<file path="src/rtl/rf_arb_pkg.sv">
// Shared types and constants for the register-file write arbiter.
`timescale 1ns/1ps
package rf_arb_pkg;

    localparam int PROT_BASE = 13;
    localparam int PRIV_ID   = 31;
    localparam int ERR_CNT_W = 8;
    localparam int RF_ADDR_W = 4;
    localparam int RF_DATA_W = 16;

    typedef struct packed {
        logic [RF_ADDR_W-1:0] wa;
        logic [RF_DATA_W-1:0] wd;
        logic [RF_DATA_W-1:0] uid;
    } wr_req_t;

    typedef enum logic [1:0] {WR_LEGAL, WR_DROP, WR_BLOCK} wr_class_t;

endpackage

</file>
<file path="src/rtl/rr_arbiter.sv">
// Stateless round-robin grant: first valid request at or above ptr, wrapping.
`timescale 1ns/1ps
module rr_arbiter #(
    parameter int NREQ  = 3,
    parameter int IDX_W = (NREQ > 1) ? $clog2(NREQ) : 1
) (
    input  logic [NREQ-1:0]  req_i,
    input  logic [IDX_W-1:0] ptr_i,
    input  logic             en_i,
    output logic [NREQ-1:0]  gnt_o,
    output logic [IDX_W-1:0] idx_o
);

    logic found;

    always_comb begin
        gnt_o = '0;
        idx_o = '0;
        found = 1'b0;
        for (int k = 0; k < NREQ; k++) begin
            int j;
            j = (int'(ptr_i) + k) % NREQ;
            if (en_i && !found && req_i[j]) begin
                found    = 1'b1;
                gnt_o[j] = 1'b1;
                idx_o    = IDX_W'(j);
            end
        end
    end

endmodule

</file>
<file path="src/rtl/rf_write_arbiter.sv">
// Round-robin sharing of the register-file write port with privileged-register
// protection, one output register stage and a saturating violation counter.
`timescale 1ns/1ps
module rf_write_arbiter
    import rf_arb_pkg::*;
#(
    parameter int NREQ      = 3,
    parameter int DATA_W    = 16,
    parameter int ADDR_W    = 4,
    parameter int PROT_BASE = rf_arb_pkg::PROT_BASE,
    parameter int PRIV_ID   = rf_arb_pkg::PRIV_ID
) (
    input  logic                   CLK,
    input  logic                   RST_N,
    input  logic                   STALL,
    input  logic [NREQ-1:0]        REQ_VALID,
    output logic [NREQ-1:0]        REQ_READY,
    input  logic [NREQ*ADDR_W-1:0] REQ_WA,
    input  logic [NREQ*DATA_W-1:0] REQ_WD,
    input  logic [NREQ*DATA_W-1:0] REQ_UID,
    output logic                   RF_EN,
    output logic [ADDR_W-1:0]      RF_WA,
    output logic [DATA_W-1:0]      RF_WD,
    output logic [DATA_W-1:0]      RF_UID,
    input  logic                   ERR_CLR,
    output logic                   ERR_FLAG,
    output logic [ERR_CNT_W-1:0]   ERR_CNT
);

    localparam int IDX_W = (NREQ > 1) ? $clog2(NREQ) : 1;
    localparam logic [ADDR_W-1:0] PROT_LO  = ADDR_W'(PROT_BASE);
    localparam logic [DATA_W-1:0] PRIV_UID = DATA_W'(PRIV_ID);

    logic [IDX_W-1:0]     ptr_q, ptr_d, gnt_idx;
    logic                 rf_en_q, rf_en_d;
    logic [ADDR_W-1:0]    rf_wa_q, rf_wa_d, sel_wa;
    logic [DATA_W-1:0]    rf_wd_q, rf_wd_d, sel_wd;
    logic [DATA_W-1:0]    rf_uid_q, rf_uid_d, sel_uid;
    logic                 err_flag_q, err_flag_d;
    logic [ERR_CNT_W-1:0] err_cnt_q, err_cnt_d, cnt_base;
    logic                 xfer, viol;
    wr_class_t            cls;

    function automatic wr_class_t classify(input logic [ADDR_W-1:0] wa,
                                           input logic [DATA_W-1:0] uid);
        if (wa == '0)                             return WR_DROP;
        else if (wa >= PROT_LO && uid != PRIV_UID) return WR_BLOCK;
        else                                      return WR_LEGAL;
    endfunction

    rr_arbiter #(.NREQ(NREQ), .IDX_W(IDX_W)) u_rr (
        .req_i (REQ_VALID),
        .ptr_i (ptr_q),
        .en_i  (!STALL),
        .gnt_o (REQ_READY),
        .idx_o (gnt_idx)
    );

    always_comb begin
        xfer    = |REQ_READY;
        sel_wa  = REQ_WA[int'(gnt_idx)*ADDR_W +: ADDR_W];
        sel_wd  = REQ_WD[int'(gnt_idx)*DATA_W +: DATA_W];
        sel_uid = REQ_UID[int'(gnt_idx)*DATA_W +: DATA_W];
        cls     = classify(sel_wa, sel_uid);
        viol    = xfer && (cls == WR_BLOCK);

        ptr_d = ptr_q;
        if (xfer)
            ptr_d = (gnt_idx == IDX_W'(NREQ-1)) ? '0 : gnt_idx + 1'b1;

        rf_en_d  = xfer && (cls == WR_LEGAL);
        rf_wa_d  = rf_en_d ? sel_wa  : rf_wa_q;
        rf_wd_d  = rf_en_d ? sel_wd  : rf_wd_q;
        rf_uid_d = rf_en_d ? sel_uid : rf_uid_q;

        // Clear takes effect before the violation in the same cycle is counted.
        cnt_base   = ERR_CLR ? '0 : err_cnt_q;
        err_cnt_d  = (viol && cnt_base != '1) ? cnt_base + 1'b1 : cnt_base;
        err_flag_d = (ERR_CLR ? 1'b0 : err_flag_q) | viol;
    end

    always_ff @(posedge CLK or negedge RST_N) begin
        if (!RST_N) begin
            ptr_q      <= '0;
            rf_en_q    <= 1'b0;
            rf_wa_q    <= '0;
            rf_wd_q    <= '0;
            rf_uid_q   <= '0;
            err_flag_q <= 1'b0;
            err_cnt_q  <= '0;
        end else begin
            ptr_q      <= ptr_d;
            rf_en_q    <= rf_en_d;
            rf_wa_q    <= rf_wa_d;
            rf_wd_q    <= rf_wd_d;
            rf_uid_q   <= rf_uid_d;
            err_flag_q <= err_flag_d;
            err_cnt_q  <= err_cnt_d;
        end
    end

    assign RF_EN    = rf_en_q;
    assign RF_WA    = rf_wa_q;
    assign RF_WD    = rf_wd_q;
    assign RF_UID   = rf_uid_q;
    assign ERR_FLAG = err_flag_q;
    assign ERR_CNT  = err_cnt_q;

endmodule

</file>
<file path="config.mk">
export PLATFORM = asap7
export DESIGN_NAME = rf_write_arbiter
export DESIGN_NICKNAME = d
export VERILOG_FILES = /design/src/rtl/rf_arb_pkg.sv /design/src/rtl/rr_arbiter.sv /design/src/rtl/rf_write_arbiter.sv
export SDC_FILE = /design/constraint.sdc
export NUM_CORES = 1
export LEC_CHECK = 0
export BUFFER_PORTS_ARGS = -buffer_cell BUFx2_ASAP7_75t_R
export CAP_MARGIN = 20
export CORE_ASPECT_RATIO = 1.4
export CORE_MARGIN = 1.2
export CORE_UTILIZATION = 51
export CORNER = WC
export CTS_CLUSTER_DIAMETER = 40
export DETAILED_ROUTE_END_ITERATION = 6
export PLACE_DENSITY = 0.83
export REMOVE_ABC_BUFFERS = 1
export SETUP_SLACK_MARGIN = 50.0
export SLEW_MARGIN = 25
export SYNTH_ARGS = -nofsm -noshare
export SYNTH_HDL_FRONTEND = slang
export SYNTH_SLANG_ARGS = --single-unit
</file>
<file path="constraint.sdc">
# times in ps, capacitances in fF
create_clock -name CLK -period 750 [get_ports CLK]
set_clock_uncertainty 15 [all_clocks]
set_input_delay 37.5 -clock CLK [delete_from_list [all_inputs] [get_ports CLK]]
set_output_delay 37.5 -clock CLK [all_outputs]
set_load 0.5 [all_outputs]
</file>
# Word level (Yosys, flattened, before mapping)
# Index checks and enable logic that the tools add are counted.
totals:
  inputBits: 115
  regBits: 48
op_classes:
  n_reduce_logical: 18
  n_bitwise: 3
  shifts: 3
  n_eq_ne: 4
  n_mux: 29
  order_cmp: 7
  div_mod_pow: 3
  addsub: 4
ops:
  columns: ["cell", "n"]
  rows:
  - ["$ge 32x1->1 const B", 3]
  - ["$lt 32x4->1 const B", 3]
  - ["$shiftx 48x7->16", 2]
  - ["$mod 32x3->32 const B", 2]
  - ["$mod 3x3->32 const B", 1]
  - ["$mux 8", 2]
  - ["$ne 16x5->1 const B", 1]
  - ["$logic_and 1x1->1", 12]
  - ["$mux 1", 12]
  - ["$mux 2", 6]
  - ["$shiftx 12x5->4", 1]
  - ["$mux 3", 3]
  - ["$add 8x1->8 const B", 1]
  - ["$ne 8x8->1 const B", 1]
  - ["$bmux 1 s2", 3]
  - ["$demux 1 s2", 3]
  - ["$or 3x3->3", 2]
  - ["$eq 2x2->1 const B", 2]
  - ["$ge 4x4->1 const B", 1]
  - ["$logic_not 4->1", 1]
  - ["$add 2x1->3 const B", 1]
  - ["$add 2x2->3 const B", 1]
  - ["$logic_not 1->1", 3]
  - ["$reduce_or 3->1", 1]
  - ["other kinds (3)", 3]

# Depth between registers and ports, before layout
# Gate-level depths: netlist (run 1).
depth:
  ltp_word: 23
  ltp_mapped: 13
  ltp_nobuf: 10

# Cells and area by module
# A second synthesis (run 1) with hierarchy kept.
unflattened:
  cells_unflattened: 419
  hier_area_um2: 53.931
by_module_without_submodules:
  columns: ["mod", "area_per_inst_um2", "seq_area_each_um2", "cells_per_inst", "instances"]
  rows:
  - ["rf_write_arbiter", 52.386, 18.196, 402, 1]
  - ["rr_arbiter", 1.545, 0.000, 17, 1]

# Worst setup path after synthesis (run 1)
# OpenSTA, ideal clock, no wires.
synth_path:
  kind: "register -> register"
  start: "register ptr_q[1]"
  end: "register rf_wd_q[6] (netlist: RF_WD[6])"
  setup_slack_ps: 87.2
  synth_period_minus_slack_ps: 662.8
  path_buffers: 4
  path_stages_with_launch: 14
  setup_time_ps: 33.9
  t_arrival_ps: 613.9
  path_cell_list: "DFFASRHQNx1 INVx2 AO22x2 BUFx6f OAI21x1 BUFx6f BUFx12f AO31x2 AND5x1 AND4x1 AO21x2 BUFx3 AND3x1 AO21x2"
synth_via:
  elab_chain_len: 21
  word_cells_on_any_way: 58
  cone_classes: "add/sub (2); div (3); order compare (7); eq/ne (1); shift (3); mux (25); bitwise (2); reduce/logical (15)"
synth_rtl:
  columns: ["element", "line", "rtl"]
  rows:
  - ["from (decl)", "rf_write_arbiter.sv:34", "logic [IDX_W-1:0] ptr_q, ptr_d, gnt_idx;"]
  - ["from (signal assigned)", "rf_write_arbiter.sv:92", "ptr_q <= ptr_d;"]
  - ["parallel branches: the longest is 21 deep, another holds $mod 32x3->32", null, null]
  - ["to (signal assigned)", "rf_write_arbiter.sv:95", "rf_wd_q <= rf_wd_d;"]
  - ["to (decl)", "rf_write_arbiter.sv:37", "logic [DATA_W-1:0] rf_wd_q, rf_wd_d, sel_wd;"]
# Parallel ways; which one is timed is not known. The select of a mux whose other input is x is not followed.
# A chain may end at the register's enable or synchronous reset.

# Final worst setup path (run 1)
layout_path:
  start: "register ptr_q[0]"
  end: "register rf_uid_q[0] (netlist: RF_UID[0])"
layout_via:
  elab_chain_len: 21
  word_cells_on_any_way: 57
  cone_classes: "add/sub (2); div (3); order compare (7); eq/ne (1); shift (2); mux (25); bitwise (2); reduce/logical (15)"
layout_rtl:
  columns: ["element", "line", "rtl"]
  rows:
  - ["parallel branches: the longest is 21 deep, another holds $mod 32x3->32", null, null]
  - ["to (signal assigned)", "rf_write_arbiter.sv:96", "rf_uid_q <= rf_uid_d;"]
  - ["to (decl)", "rf_write_arbiter.sv:38", "logic [DATA_W-1:0] rf_uid_q, rf_uid_d, sel_uid;"]
# Parallel ways; which one is timed is not known. The select of a mux whose other input is x is not followed.

==> summary.md, run 1 <==
| Metric | Value |
|---|---|
| Outcome | `finished, final reports clean` |
| Die extent in x | `11.12 um` |
| Drt drc | `0` |
| Final HPWL DP | `1161 um` |
| Max_slew headroom | `42.55%` |
| CP delay by family, top | `simple AND/OR/NAND/NOR gates` |
| Final Non-Filler Cells | `757` |
| Pin count of the biggest net entering global routing | `34` |
| Post-synthesis cell type count | `37` |
| Detailed Route WL | `1541 um` |
| Tot Pwr | `0.2840 mW` |
| GRT Overall Usage | `11.00%` |
| Final Max Slew Viols | `0` |
| Crit path required time | `799 ps` |
| Max rail drop VDD | `1375 uV` |
| Pleak | `788.9 nW` |
| Routed WL per cell | `2.036 um` |
| Hold_sp | `REQ_WA[9]` |
| Largest stage delay on the critical path | `102 ps` |
| Number of DRC markers in iteration 0 | `112` |
| Fin crit period | `685.3 ps` |
| Io pins | `164` |
| Syn Area/Cell | `0.1231 um^2` |
| CTS tree | `done` |
| Final Setup Violations | `0` |
| Sequential area share after synthesis | `33.51%` |
| CP Capture Type | `flip-flop` |
| Port Buffer Count | `163` |
| Main synth FF type | `DFFASRHQNx1` |
| Die Height | `14.61 um` |
| Drt first pass iters | `4` |
| Reg2reg setup slack | `65 ps` |
| Worst min-delay path endpoint | `RF_WA[1]$_DFFE_PN0P_` |
| CP Max Fanout | `11` |
| Skew-Pair Late Insertion Delay | `85 ps` |
| Reg-to-Reg Start | `ptr_q[0]$_DFFE_PN0P_` |
| Sink Count | `48` |
| Crit Path Class | `reg2reg` |
| H-tree levels | `2` |
| Unrepaired setup endpoints after global routing | `false` |
| Ys async rst share | `100.0%` |
| Final count of hold timing violations | `0` |
| Setup ws final | `64.70 ps` |
| Root buffer cell | `BUFx4` |
| Slew @ Worst Pin | `183.8 ps` |
| Warnings from Yosys | `1` |
| Post-Syn Area | `54.30 um^2` |
| Hold Crit Class | `in2reg` |
| CTS Buffer Depth | `2` |
| Setup WS pre-CTS | `-8.929 ps` |
| Grt ovf | `0` |
| CP Data Arrival Time | `734 ps` |
| Post-Synthesis Cells | `441` |
| Vias/cell | `6.769` |
| Die Area | `162.4 um^2` |
| Fmax | `1459 MHz` |
| Vias in the first global route | `4,856` |
| Min-Delay Path Depth | `4` |
| # placed instances | `717` |
| Core Region | `102.6 um^2` |
| # rows | `44` |
| Fillers | `567` |
| Clock-pin slew on the worst setup and hold paths | `46 ps` |
| NumNets Final | `783` |
| Layout cell share with drive strength beyond 1 | `47.38%` |
| Global-route wire length before repair | `2291 um` |
| Area growth syn-to-layout | `35.47%` |
| PD cells | `3861 mW/mm^2` |
| FF-to-FF path depth | `12` |
| ANT nets after route | `0` |
| Crit path launch type | `flip-flop` |
| Inserted Clock Buffers | `5` |
| Crit path buf inv count | `3` |
| Final core utilization | `71.66%` |
| Antenna Cells | `0` |
| Via count | `5,124` |
| CP Cell Sequence | `BUFx3 > NAND2x1 > AND3x4 > BUFx12f > AND2x2 > AO221x1 > AND5x1 > AND5x2 > AO21x2 > BUFx4f > AND4x1 > AO21x1` |
| Max Cap Viol | `0` |
| Reg2reg end | `RF_UID[0]$_DFFE_PN0P_` |
| CP max-delay cell | `DFFASRHQNx1` |
| Crit share post-route | `91.37%` |
| #FFs+latches synth | `48` |
| GPL Wtd Cong | `0.6061` |
| Effective utilization at floorplan | `52.90%` |
==> cells in the mapped netlist, types with 3 or more instances <==
library cell	count	area [um^2]
OAI22x1	5	0.7290
AND4x1	7	0.7144
NOR2x1	10	0.8748
INVx1	72	3.149
INVx2	4	0.2333
OR3x1	16	1.400
AO31x2	9	2.100
AND5x1	3	0.3499
OR2x2	7	0.6124
AO21x2	19	1.939
AO221x1	4	0.5832
AO21x1	45	3.937
AOI211x1	3	0.5249
OR5x1	3	0.3499
BUFx3	10	0.8748
OAI21x1	10	1.166
OA211x2	14	1.633
OR4x1	6	0.6124
BUFx6f	4	0.5832
AND3x1	50	4.374
NAND2x1	7	0.6124
BUFx2	18	1.312
AOI21x1	17	1.983
DFFASRHQNx1	48	18.20
AND2x2	32	2.799
==> power breakdown <==
| group | leakage (nW) | internal, mW | switching, mW |
|---|---|---|---|
| Combinational | 665 | 0.0795 | 0.0709 |
| Sequential | 111 | 0.0881 | 0.0127 |
| Clock | 12.8 | 0.0114 | 0.0207 |
| Total | 789 | 0.179 | 0.104 |
==> through the flow <==
| step | TNS (ps) | cell area (um^2) | hold WS (ps) |
|---|---|---|---|
| 4_1_cts | 0 | 71.09 | 1.429 |
| 5_1_grt | 0 | 73.56 | 1.307 |
| 3_5_place_dp | -149.7 | 68.61 | 55.07 |
| 2_1_floorplan | -10940 | 53.09 | -5.748 |
| 6_report | 0 | 73.56 | 2.516 |
| 3_3_place_gp | 0 | 68.61 | 51.44 |
==> per-layer routing <==
layer  track usage, %  up-vias  wire length (um)
M4              3.223      108               187
M7                  0        -                 0
M1                  -     1924                 -
M3              24.04      455               797
M2              20.95     2637               440
M6                  0        0                 0
M5              4.979        0               116
==> logic make-up after synthesis <==
| kind of cell | count (synthesis) | share of synthesized area (%) |
|---|---|---|
| AND/OR/NAND/NOR | 142 | 23.66 |
| AO/OA/AOI/OAI | 137 | 29.91 |
| buffers and inverters | 111 | 12.24 |
| flip-flops | 48 | 33.51 |
| XOR/XNOR | 2 | 0.5908 |
| other | 1 | 0.08056 |
==> repair_timing <==
| item | 4_1_cts | 5_1_grt |
|---|---|---|
| hold endpoints to repair | 25 | 0 |
| setup buffers | 10 | 10 |
| hold buffers | 5 | 0 |
| gates resized for setup | 14 | 29 |
| pin swaps | 3 | 8 |
| setup endpoints to repair | 38 | 31 |
| cloned | 2 | 5 |
==> cell type report <==
type	count	area (um^2)	area share (%)
multi-input combinational	284	30.21	41.07
sequential	48	18.20	24.74
timing repair buffer	205	16.27	22.12
inverter	76	3.426	4.658
tap	88	2.566	3.489
tie	48	2.100	2.854
clock buffer	5	0.5103	0.6938
clock inverter	3	0.2770	0.3766
==> how the worst max path moves through the flow <==
| stage | from | to | slack, ps | cells after the start |
|---|---|---|---|---|
| finish | ptr_q[0]$_DFFE_PN0P_ | RF_UID[0]$_DFFE_PN0P_ | 65 | 12 |
| global route | ptr_q[0]$_DFFE_PN0P_ | RF_UID[1]$_DFFE_PN0P_ | 54 | 11 |
| CTS | ptr_q[0]$_DFFE_PN0P_ | RF_WA[1]$_DFFE_PN0P_ | 51 | 12 |
| detailed placement | ptr_q[0]$_DFFE_PN0P_ | RF_WD[5]$_DFFE_PN0P_ | -9 | 9 |
| global placement | ptr_q[0]$_DFFE_PN0P_ | RF_WD[3]$_DFFE_PN0P_ | 3 | 9 |
| floorplan | ptr_q[0]$_DFFE_PN0P_ | RF_UID[2]$_DFFE_PN0P_ | -284 | 9 |
==> flip-flops by register name (all words and copies together) (netlist names) <==
signal    flops
RF_WD        16
ERR_FLAG      1
RF_EN         1
RF_WA         4
ERR_CNT       8
RF_UID       16
ptr_q         2
==> cell usage in the layout, fill, tap and decap left out, types with 5 or more instances in the layout <==
cell	netlist	layout
AND2x2	32	32
AND3x1	50	49
AND4x1	7	7
AO21x1	45	45
AO21x2	19	19
AO31x2	9	9
AOI21x1	17	17
BUFx2	18	186
BUFx3	10	5
BUFx4	0	7
BUFx6f	4	5
DFFASRHQNx1	48	48
INVx1	72	70
INVx2	4	5
NAND2x1	7	6
NOR2x1	10	9
OA211x2	14	14
OAI21x1	10	10
OAI22x1	5	5
OR2x2	7	7
OR3x1	16	16
OR4x1	6	6
TIEHIx1	1	48
==> worst min-delay path, cell delays in order <==
cell      delay, ps
BUFx2            24
OR2x2            37
AOI221x1         22
AOI21x1          14
No activity file was read; power rests on OpenSTA's default activity.
==> run 2, diff against run 1 <==
--- a/config.mk
+++ b/config.mk
@@ -5,15 +5,16 @@
 export SDC_FILE = /design/constraint.sdc
 export NUM_CORES = 1
 export LEC_CHECK = 0
+export ABC_AREA = 1
 export BUFFER_PORTS_ARGS = -buffer_cell BUFx2_ASAP7_75t_R
 export CAP_MARGIN = 20
 export CORE_ASPECT_RATIO = 1.4
 export CORE_MARGIN = 1.2
-export CORE_UTILIZATION = 51
+export CORE_UTILIZATION = 52
 export CORNER = WC
 export CTS_CLUSTER_DIAMETER = 40
 export DETAILED_ROUTE_END_ITERATION = 6
-export PLACE_DENSITY = 0.83
+export PLACE_DENSITY = 0.82
 export REMOVE_ABC_BUFFERS = 1
 export SETUP_SLACK_MARGIN = 50.0
 export SLEW_MARGIN = 25
==> run 2 against run 1 <==
  * The run now ends with negative setup slack unresolved
  * Sequential power is 9.9% higher
  * Non-clock buffer count is 48 higher
  * Clock power is 7.2% higher
  * Sequential share of layout area is 4.0 points lower
  * Synthesized cell count is 25% higher
  * First-iteration DRC count is 38% lower
  * Cell count is 22% higher
  * Area after synthesis is 17% higher
  * Register-to-register slack worse by 86 ps
  * Setup slack worse by 86 ps
  * Final area is 19% higher
  * Largest power group unchanged
==> summary.md, run 2 <==
| Metric | Value |
|---|---|
| Outcome | `finished with violations` |
| Failing checks | `negative setup slack` |
| Grt M3 use | `25.53%` |
| Effective utilization at floorplan | `54.08%` |
| Crit Path Class | `reg2reg` |
| Die Height | `15.50 um` |
| Die extent in x | `11.76 um` |
| CP Max Fanout | `11` |
| PD cells | `7891 mW/mm^2` |
| Ys async rst share | `100.0%` |
| Top cell type's share of synthesized area | `28.55%` |
| M2 GRT Util | `20.48%` |
| Largest stage delay on the critical path | `120 ps` |
| Final count of hold timing violations | `0` |
| Main synth FF type | `DFFASRHQNx1` |
| GR Layer Usage M4 | `2.608%` |
| Number of DRC markers in iteration 0 | `69` |
| #FFs+latches synth | `48` |
| Skew-Pair Late Insertion Delay | `85 ps` |
| H-tree levels | `2` |
| Drt drc | `0` |
| Clock-pin slew on the worst setup and hold paths | `41 ps` |
| Sequential area share after synthesis | `28.55%` |
| Pin count of the biggest net entering global routing | `27` |
| Min-Delay Path Depth | `4` |
| Count leader, synth | `OAI21x1` |
| Hold Crit Class | `in2reg` |
| Post-synthesis cell type count | `25` |
| Unrepaired setup endpoints after global routing | `true` |
| Crit path required time | `790 ps` |
| Max_slew headroom | `41.95%` |
| Fillers | `656` |
| Vias/cell | `6.127` |
| # rows | `47` |
| Most used routing layer | `M3` |
| Final Setup Violations | `41` |
| Top cell type by total area after synthesis | `DFFASRHQNx1` |
| CP Data Arrival Time | `811 ps` |
| Drt first pass iters | `4` |
| Layout cell share with drive strength beyond 1 | `40.87%` |
| Hold_sp | `REQ_UID[46]` |
| Core Region | `117.9 um^2` |
| FF-to-FF path depth | `19` |
| Routed WL per cell | `1.795 um` |
| Post-Syn Area | `63.74 um^2` |
| CP max-delay cell | `DFFASRHQNx1` |
| CP Capture Type | `flip-flop` |
| Final HPWL DP | `1358 um` |
| Setup TNS | `-569.3 ps` |
| Detailed Route WL | `1653 um` |
| Vias in the first global route | `5,783` |
| Grt ovf | `0` |
| Final Max Slew Viols | `0` |
| Global-route wire length before repair | `2672 um` |
| Sink Count | `48` |
| Hold Slack | `3.304 ps` |
| Port Buffer Count | `163` |
| ANT nets after route | `0` |
| Max Cap Viol | `0` |
| CP Cell Sequence | `XOR2x2 > NOR2x1 > INVx2 > AOI21x1 > NAND2x1 > OAI21x1 > NOR2x2 > INVx2 > BUFx6f > AND2x2 > AOI21x1 > NOR2x1 > NAND2x1 > INVx1 > OAI21x1 > NAND2x2 > BUFx6f > BUFx6f > OAI21x1` |
| Max rail drop VDD | `2920 uV` |
| Syn Area/Cell | `0.1159 um^2` |
| Reg-to-Reg Start | `ptr_q[0]$_DFFE_PN0P_` |
| CTS Buffer Depth | `2` |
| Post-Synthesis Cells | `550` |
| Antenna Cells | `0` |
| Io pins | `164` |
| Commonest non-fill, non-tap cell in the layout | `BUFx2` |
| Slew @ Worst Pin | `185.8 ps` |
| Setup ws final | `-21.48 ps` |
| Fin crit period | `771.5 ps` |
| Via count | `5,643` |
| Final core utilization | `74.34%` |
| Worst Setup SP | `ptr_q[0]$_DFFE_PN0P_` |
| NumNets Final | `941` |
| Inserted Clock Buffers | `5` |
| Warnings from Yosys | `1` |
| Most frequent cells after synthesis | `OAI21x1, INVx1, NAND2x1, NOR2x1, DFFASRHQNx1` |
| Crit path launch type | `flip-flop` |
| GRT Overall Usage | `11.24%` |
| Area of the multi-input gates | `39.19 um^2` |
| CTS tree | `done` |
| Storage element area | `18.20 um^2` |
| Root buffer cell | `BUFx4` |
| Most frequent cells in the layout | `BUFx2, OAI21x1, INVx1` |
| Synth area leaders | `DFFASRHQNx1, OAI21x1, NAND2x1` |
| Crit share post-route | `102.9%` |
| Area growth syn-to-layout | `37.47%` |
| Die Area | `182.2 um^2` |
| Fmax | `1296 MHz` |
| Pleak | `976.9 nW` |
| GPL Wtd Cong | `0.6005` |
[run 2: power by group]
part           switching (mW)  internal, mW
Sequential             0.0138        0.0976
Combinational           0.294         0.251
Clock                  0.0191        0.0153
[run 2: logic make-up after synthesis]
kind of cell,share of synthesized area [%]
compound gates,30.31
xor+xnor,1.258
buf+inv,10.11
flops,28.55
other cells,0.06862
simple gates,29.71
[run 2: metrics by stage]
step / cells / power, mW / setup WS [ps] / instance area, um^2
2_1_floorplan: 566 / 0.5238 / -1009 / 63.19
3_3_place_gp: 879 / 0.6043 / -13.72 / 82.99
3_5_place_dp: 879 / 0.6162 / -41.69 / 82.99
4_1_cts: 920 / 0.6916 / -9.940 / 87.55
5_1_grt: 921 / 0.7213 / -45.44 / 87.63
6_report: 921 / 0.6915 / -21.48 / 87.63
[run 2: final timing paths]
| check | endpoint | slack, ps |
|---|---|---|
| max in group asynchronous | RF_EN$_DFF_PN0_ | 654 |
| hold reg to reg | RF_WD[13]$_DFFE_PN0P_ | 68 |
| min in group asynchronous | RF_UID[12]$_DFFE_PN0P_ | 6 |
| setup / recovery | RF_UID[7]$_DFFE_PN0P_ | -21 |
| setup reg to reg | RF_UID[7]$_DFFE_PN0P_ | -21 |
| hold / removal | RF_UID[14]$_DFFE_PN0P_ | 3 |
[run 2: per-layer routing]
metal	vias up	share of wire, %	routed length, um
M3	329	54	896
M7	-	0	0
M1	2236	-	-
M2	2945	29	478
M6	0	0	0
M5	2	8.4	139
M4	131	8.4	139
[run 2: layout make-up]
class | count | share of cell area (%)
timing repair buffer | 253 | 23.54
multi-input combinational | 383 | 44.73
tap | 94 | 3.128
tie | 48 | 2.396
clock inverter | 1 | 0.08319
clock buffer | 7 | 0.8985
inverter | 87 | 4.459
sequential | 48 | 20.77
[run 2: critical path: cells and delay by family, from the launching register on]
kind,cells,cell delay [ps]
xor gates and xnor gates,1,74
DFF,1,120
and+or+nand+nor,7,220
AOI/OAI and AO/OA,5,134
buffers and inverters,6,173
[run 2: what timing repair did]
action                                  CTS  global route
gates resized for setup                  27             0
hold endpoints to repair                 41             0
pin swaps                                 4             0
hold buffers                             23             0
setup buffers                             7             1
cloned                                    3             0
endpoints found under the setup margin   46            48
==> run 3, diff against run 2 <==
--- a/config.mk
+++ b/config.mk
@@ -7,14 +7,13 @@
 export LEC_CHECK = 0
 export ABC_AREA = 1
 export BUFFER_PORTS_ARGS = -buffer_cell BUFx2_ASAP7_75t_R
-export CAP_MARGIN = 20
 export CORE_ASPECT_RATIO = 1.4
 export CORE_MARGIN = 1.2
-export CORE_UTILIZATION = 52
+export CORE_UTILIZATION = 53
 export CORNER = WC
 export CTS_CLUSTER_DIAMETER = 40
 export DETAILED_ROUTE_END_ITERATION = 6
-export PLACE_DENSITY = 0.82
+export PLACE_DENSITY = 0.83
 export REMOVE_ABC_BUFFERS = 1
 export SETUP_SLACK_MARGIN = 50.0
 export SLEW_MARGIN = 25
==> run 3 against run 2 <==
  * The run still ends with negative setup slack unresolved
  * Critical path type unchanged
  * Via count is 2.3% higher
  * Worst hold slack gained 7.8 ps
  * Critical path depth unchanged
  * Setup slack got worse by 5.4 ps
  * Total power up 4.6%
  * Sequential power about the same
  * Clock-buffer cell count fell by 2
  * Core utilization grew 3.0 points
  * Die area shrank 1.6%
  * Combinational power up 6.0%
  * Cell count rose by 3.0%
==> summary.md, run 3 (synthesized netlist as in run 2, its figures left out) <==
| Metric | Value |
|---|---|
| Crit path required time | `793 ps` |
| # rows | `47` |
| Die Area | `179.4 um^2` |
| Final count of hold timing violations | `0` |
| Worst min-delay path endpoint | `RF_WD[8]$_DFFE_PN0P_` |
| Layout cell share with drive strength beyond 1 | `42.57%` |
| Routed WL per cell | `1.760 um` |
| Reg2reg setup slack | `-27 ps` |
| Pin count of the biggest net entering global routing | `26` |
| Most frequent cells in the layout | `BUFx2, OAI21x1, INVx1` |
| ANT nets after route | `0` |
| Drt first pass iters | `4` |
| Commonest non-fill, non-tap cell in the layout | `BUFx2` |
| NumNets Final | `969` |
| Number of DRC markers in iteration 0 | `93` |
| Hold_sp | `REQ_WD[8]` |
| Fin crit period | `776.9 ps` |
| CP Data Arrival Time | `819 ps` |
| CP Capture Type | `flip-flop` |
| CTS tree | `done` |
| Outcome | `finished with violations` |
| Vias in the first global route | `5,902` |
| Max_slew headroom | `47.44%` |
| Die extent in x | `11.67 um` |
| Drt drc | `0` |
| Crit path launch type | `flip-flop` |
| Antenna Cells | `0` |
| Unrepaired setup endpoints after global routing | `true` |
| Fmax | `1287 MHz` |
| CTS Buffer Depth | `2` |
| Port Buffer Count | `163` |
| Final Non-Filler Cells | `949` |
| Crit share post-route | `103.6%` |
| Final Max Slew Viols | `0` |
| GRT Overall Usage | `11.16%` |
| Max rail drop VDD | `3392 uV` |
| Final Setup Violations | `43` |
| Setup ws final | `-26.88 ps` |
| Area growth syn-to-layout | `41.35%` |
| Die Height | `15.38 um` |
| # placed instances | `896` |
| Max Cap Viol | `0` |
| H-tree levels | `2` |
| Root buffer cell | `BUFx4` |
| Hold Crit Class | `in2reg` |
| Effective utilization at floorplan | `54.72%` |
| FF-to-FF path depth | `19` |
| Pleak | `1030 nW` |
| Final HPWL DP | `1371 um` |
| Global-route wire length before repair | `2595 um` |
| Io pins | `164` |
| Detailed Route WL | `1670 um` |
| Skew-Pair Late Insertion Delay | `86 ps` |
| Core Region | `116.5 um^2` |
| Min-Delay Path Depth | `5` |
| Slew @ Worst Pin | `168.2 ps` |
| Clock-pin slew on the worst setup and hold paths | `45 ps` |
| CP Max Fanout | `20` |
| Setup WS pre-CTS | `-15.83 ps` |
| GPL Wtd Cong | `0.5650` |
| Final core utilization | `77.35%` |
| Failing checks | `negative setup slack` |
| Vias/cell | `6.082` |
| Via count | `5,772` |
| Inserted Clock Buffers | `5` |
| Reg2reg end | `RF_UID[6]$_DFFE_PN0P_` |
| Grt ovf | `0` |
| Reg-to-Reg Start | `ptr_q[0]$_DFFE_PN0P_` |
| Sink Count | `48` |
| Crit Path Class | `reg2reg` |
| PD cells | `8025 mW/mm^2` |
## run 3: cell type report
class / count / area, um^2
flip-flops and latches: 48 / 18.20
tie cells: 48 / 2.100
inverters: 87 / 3.907
well taps: 94 / 2.741
fillers: 585 / 26.39
repair buffers: 281 / 23.14
clock inverters: 3 / 0.2770
multi-input cells: 383 / 39.23
clock buffers: 5 / 0.5103
## run 3: metrics by stage
step | instance area, um^2 | hold slack, ps | setup TNS (ps) | power, mW
5_1_grt | 90.10 | 8.395 | -1804 | 0.7561
6_report | 90.10 | 11.11 | -642.5 | 0.7231
3_3_place_gp | 84.37 | 61.37 | -36.69 | 0.6199
4_1_cts | 87.80 | 10.47 | -382.4 | 0.6839
3_5_place_dp | 84.37 | 63.04 | -400.4 | 0.6314
2_1_floorplan | 63.19 | -5.748 | -45326 | 0.5238
## run 3: routing by layer
metal | share of wire [%] | vias up | routed length, um | global-route usage [%]
M2 | 29 | 2999 | 482 | 20.08
M3 | 54 | 358 | 897 | 25.52
M1 | - | 2292 | - | -
M5 | 9.0 | 0 | 150 | 5.767
M4 | 8.4 | 123 | 140 | 2.518
M6 | 0 | 0 | 0 | 0
M7 | 0 | - | 0 | 0
## run 3: what timing repair did
action	in CTS	in global routing
setup endpoints to repair	46	47
setup buffers	5	16
hold buffers	22	0
hold endpoints to repair	41	0
resized for setup	10	26
pin swaps	0	6
cloned	0	2
## run 3: worst max-delay path, stage by stage, from the launching register on
cell and delay (ps):
DFFASRHQNx1 118, INVx2 45, NAND3x1 23, NAND2x1 29, INVx1 29, NAND3x1 41
NOR3x1 47, NOR2x2 31, BUFx6f 39, BUFx6f 37, OAI21x1 19, OAI21x1 25
OR2x2 37, NAND2x1 18, INVx1 19, OAI21x1 26, NAND2x2 44, BUFx10 57
NAND2x1 23, OAI21x1 14
## run 3: worst max path at each step
stage / startpoint / to / cells past startpoint
final: ptr_q[0]$_DFFE_PN0P_ / RF_UID[6]$_DFFE_PN0P_ / 19
after global routing: ptr_q[0]$_DFFE_PN0P_ / RF_UID[12]$_DFFE_PN0P_ / 19
after CTS: ptr_q[1]$_DFFE_PN0P_ / RF_UID[5]$_DFFE_PN0P_ / 18
after detailed placement: ptr_q[1]$_DFFE_PN0P_ / RF_WD[4]$_DFFE_PN0P_ / 18
after global placement: ptr_q[1]$_DFFE_PN0P_ / RF_WD[9]$_DFFE_PN0P_ / 18
after floorplan: ptr_q[1]$_DFFE_PN0P_ / RF_WA[0]$_DFFE_PN0P_ / 16
## run 3: where the power goes
part	internal [mW]	switching (mW)	total, mW
Combinational	0.279	0.299	0.579
Sequential	0.0975	0.0135	0.111
Clock	0.0113	0.0211	0.0325
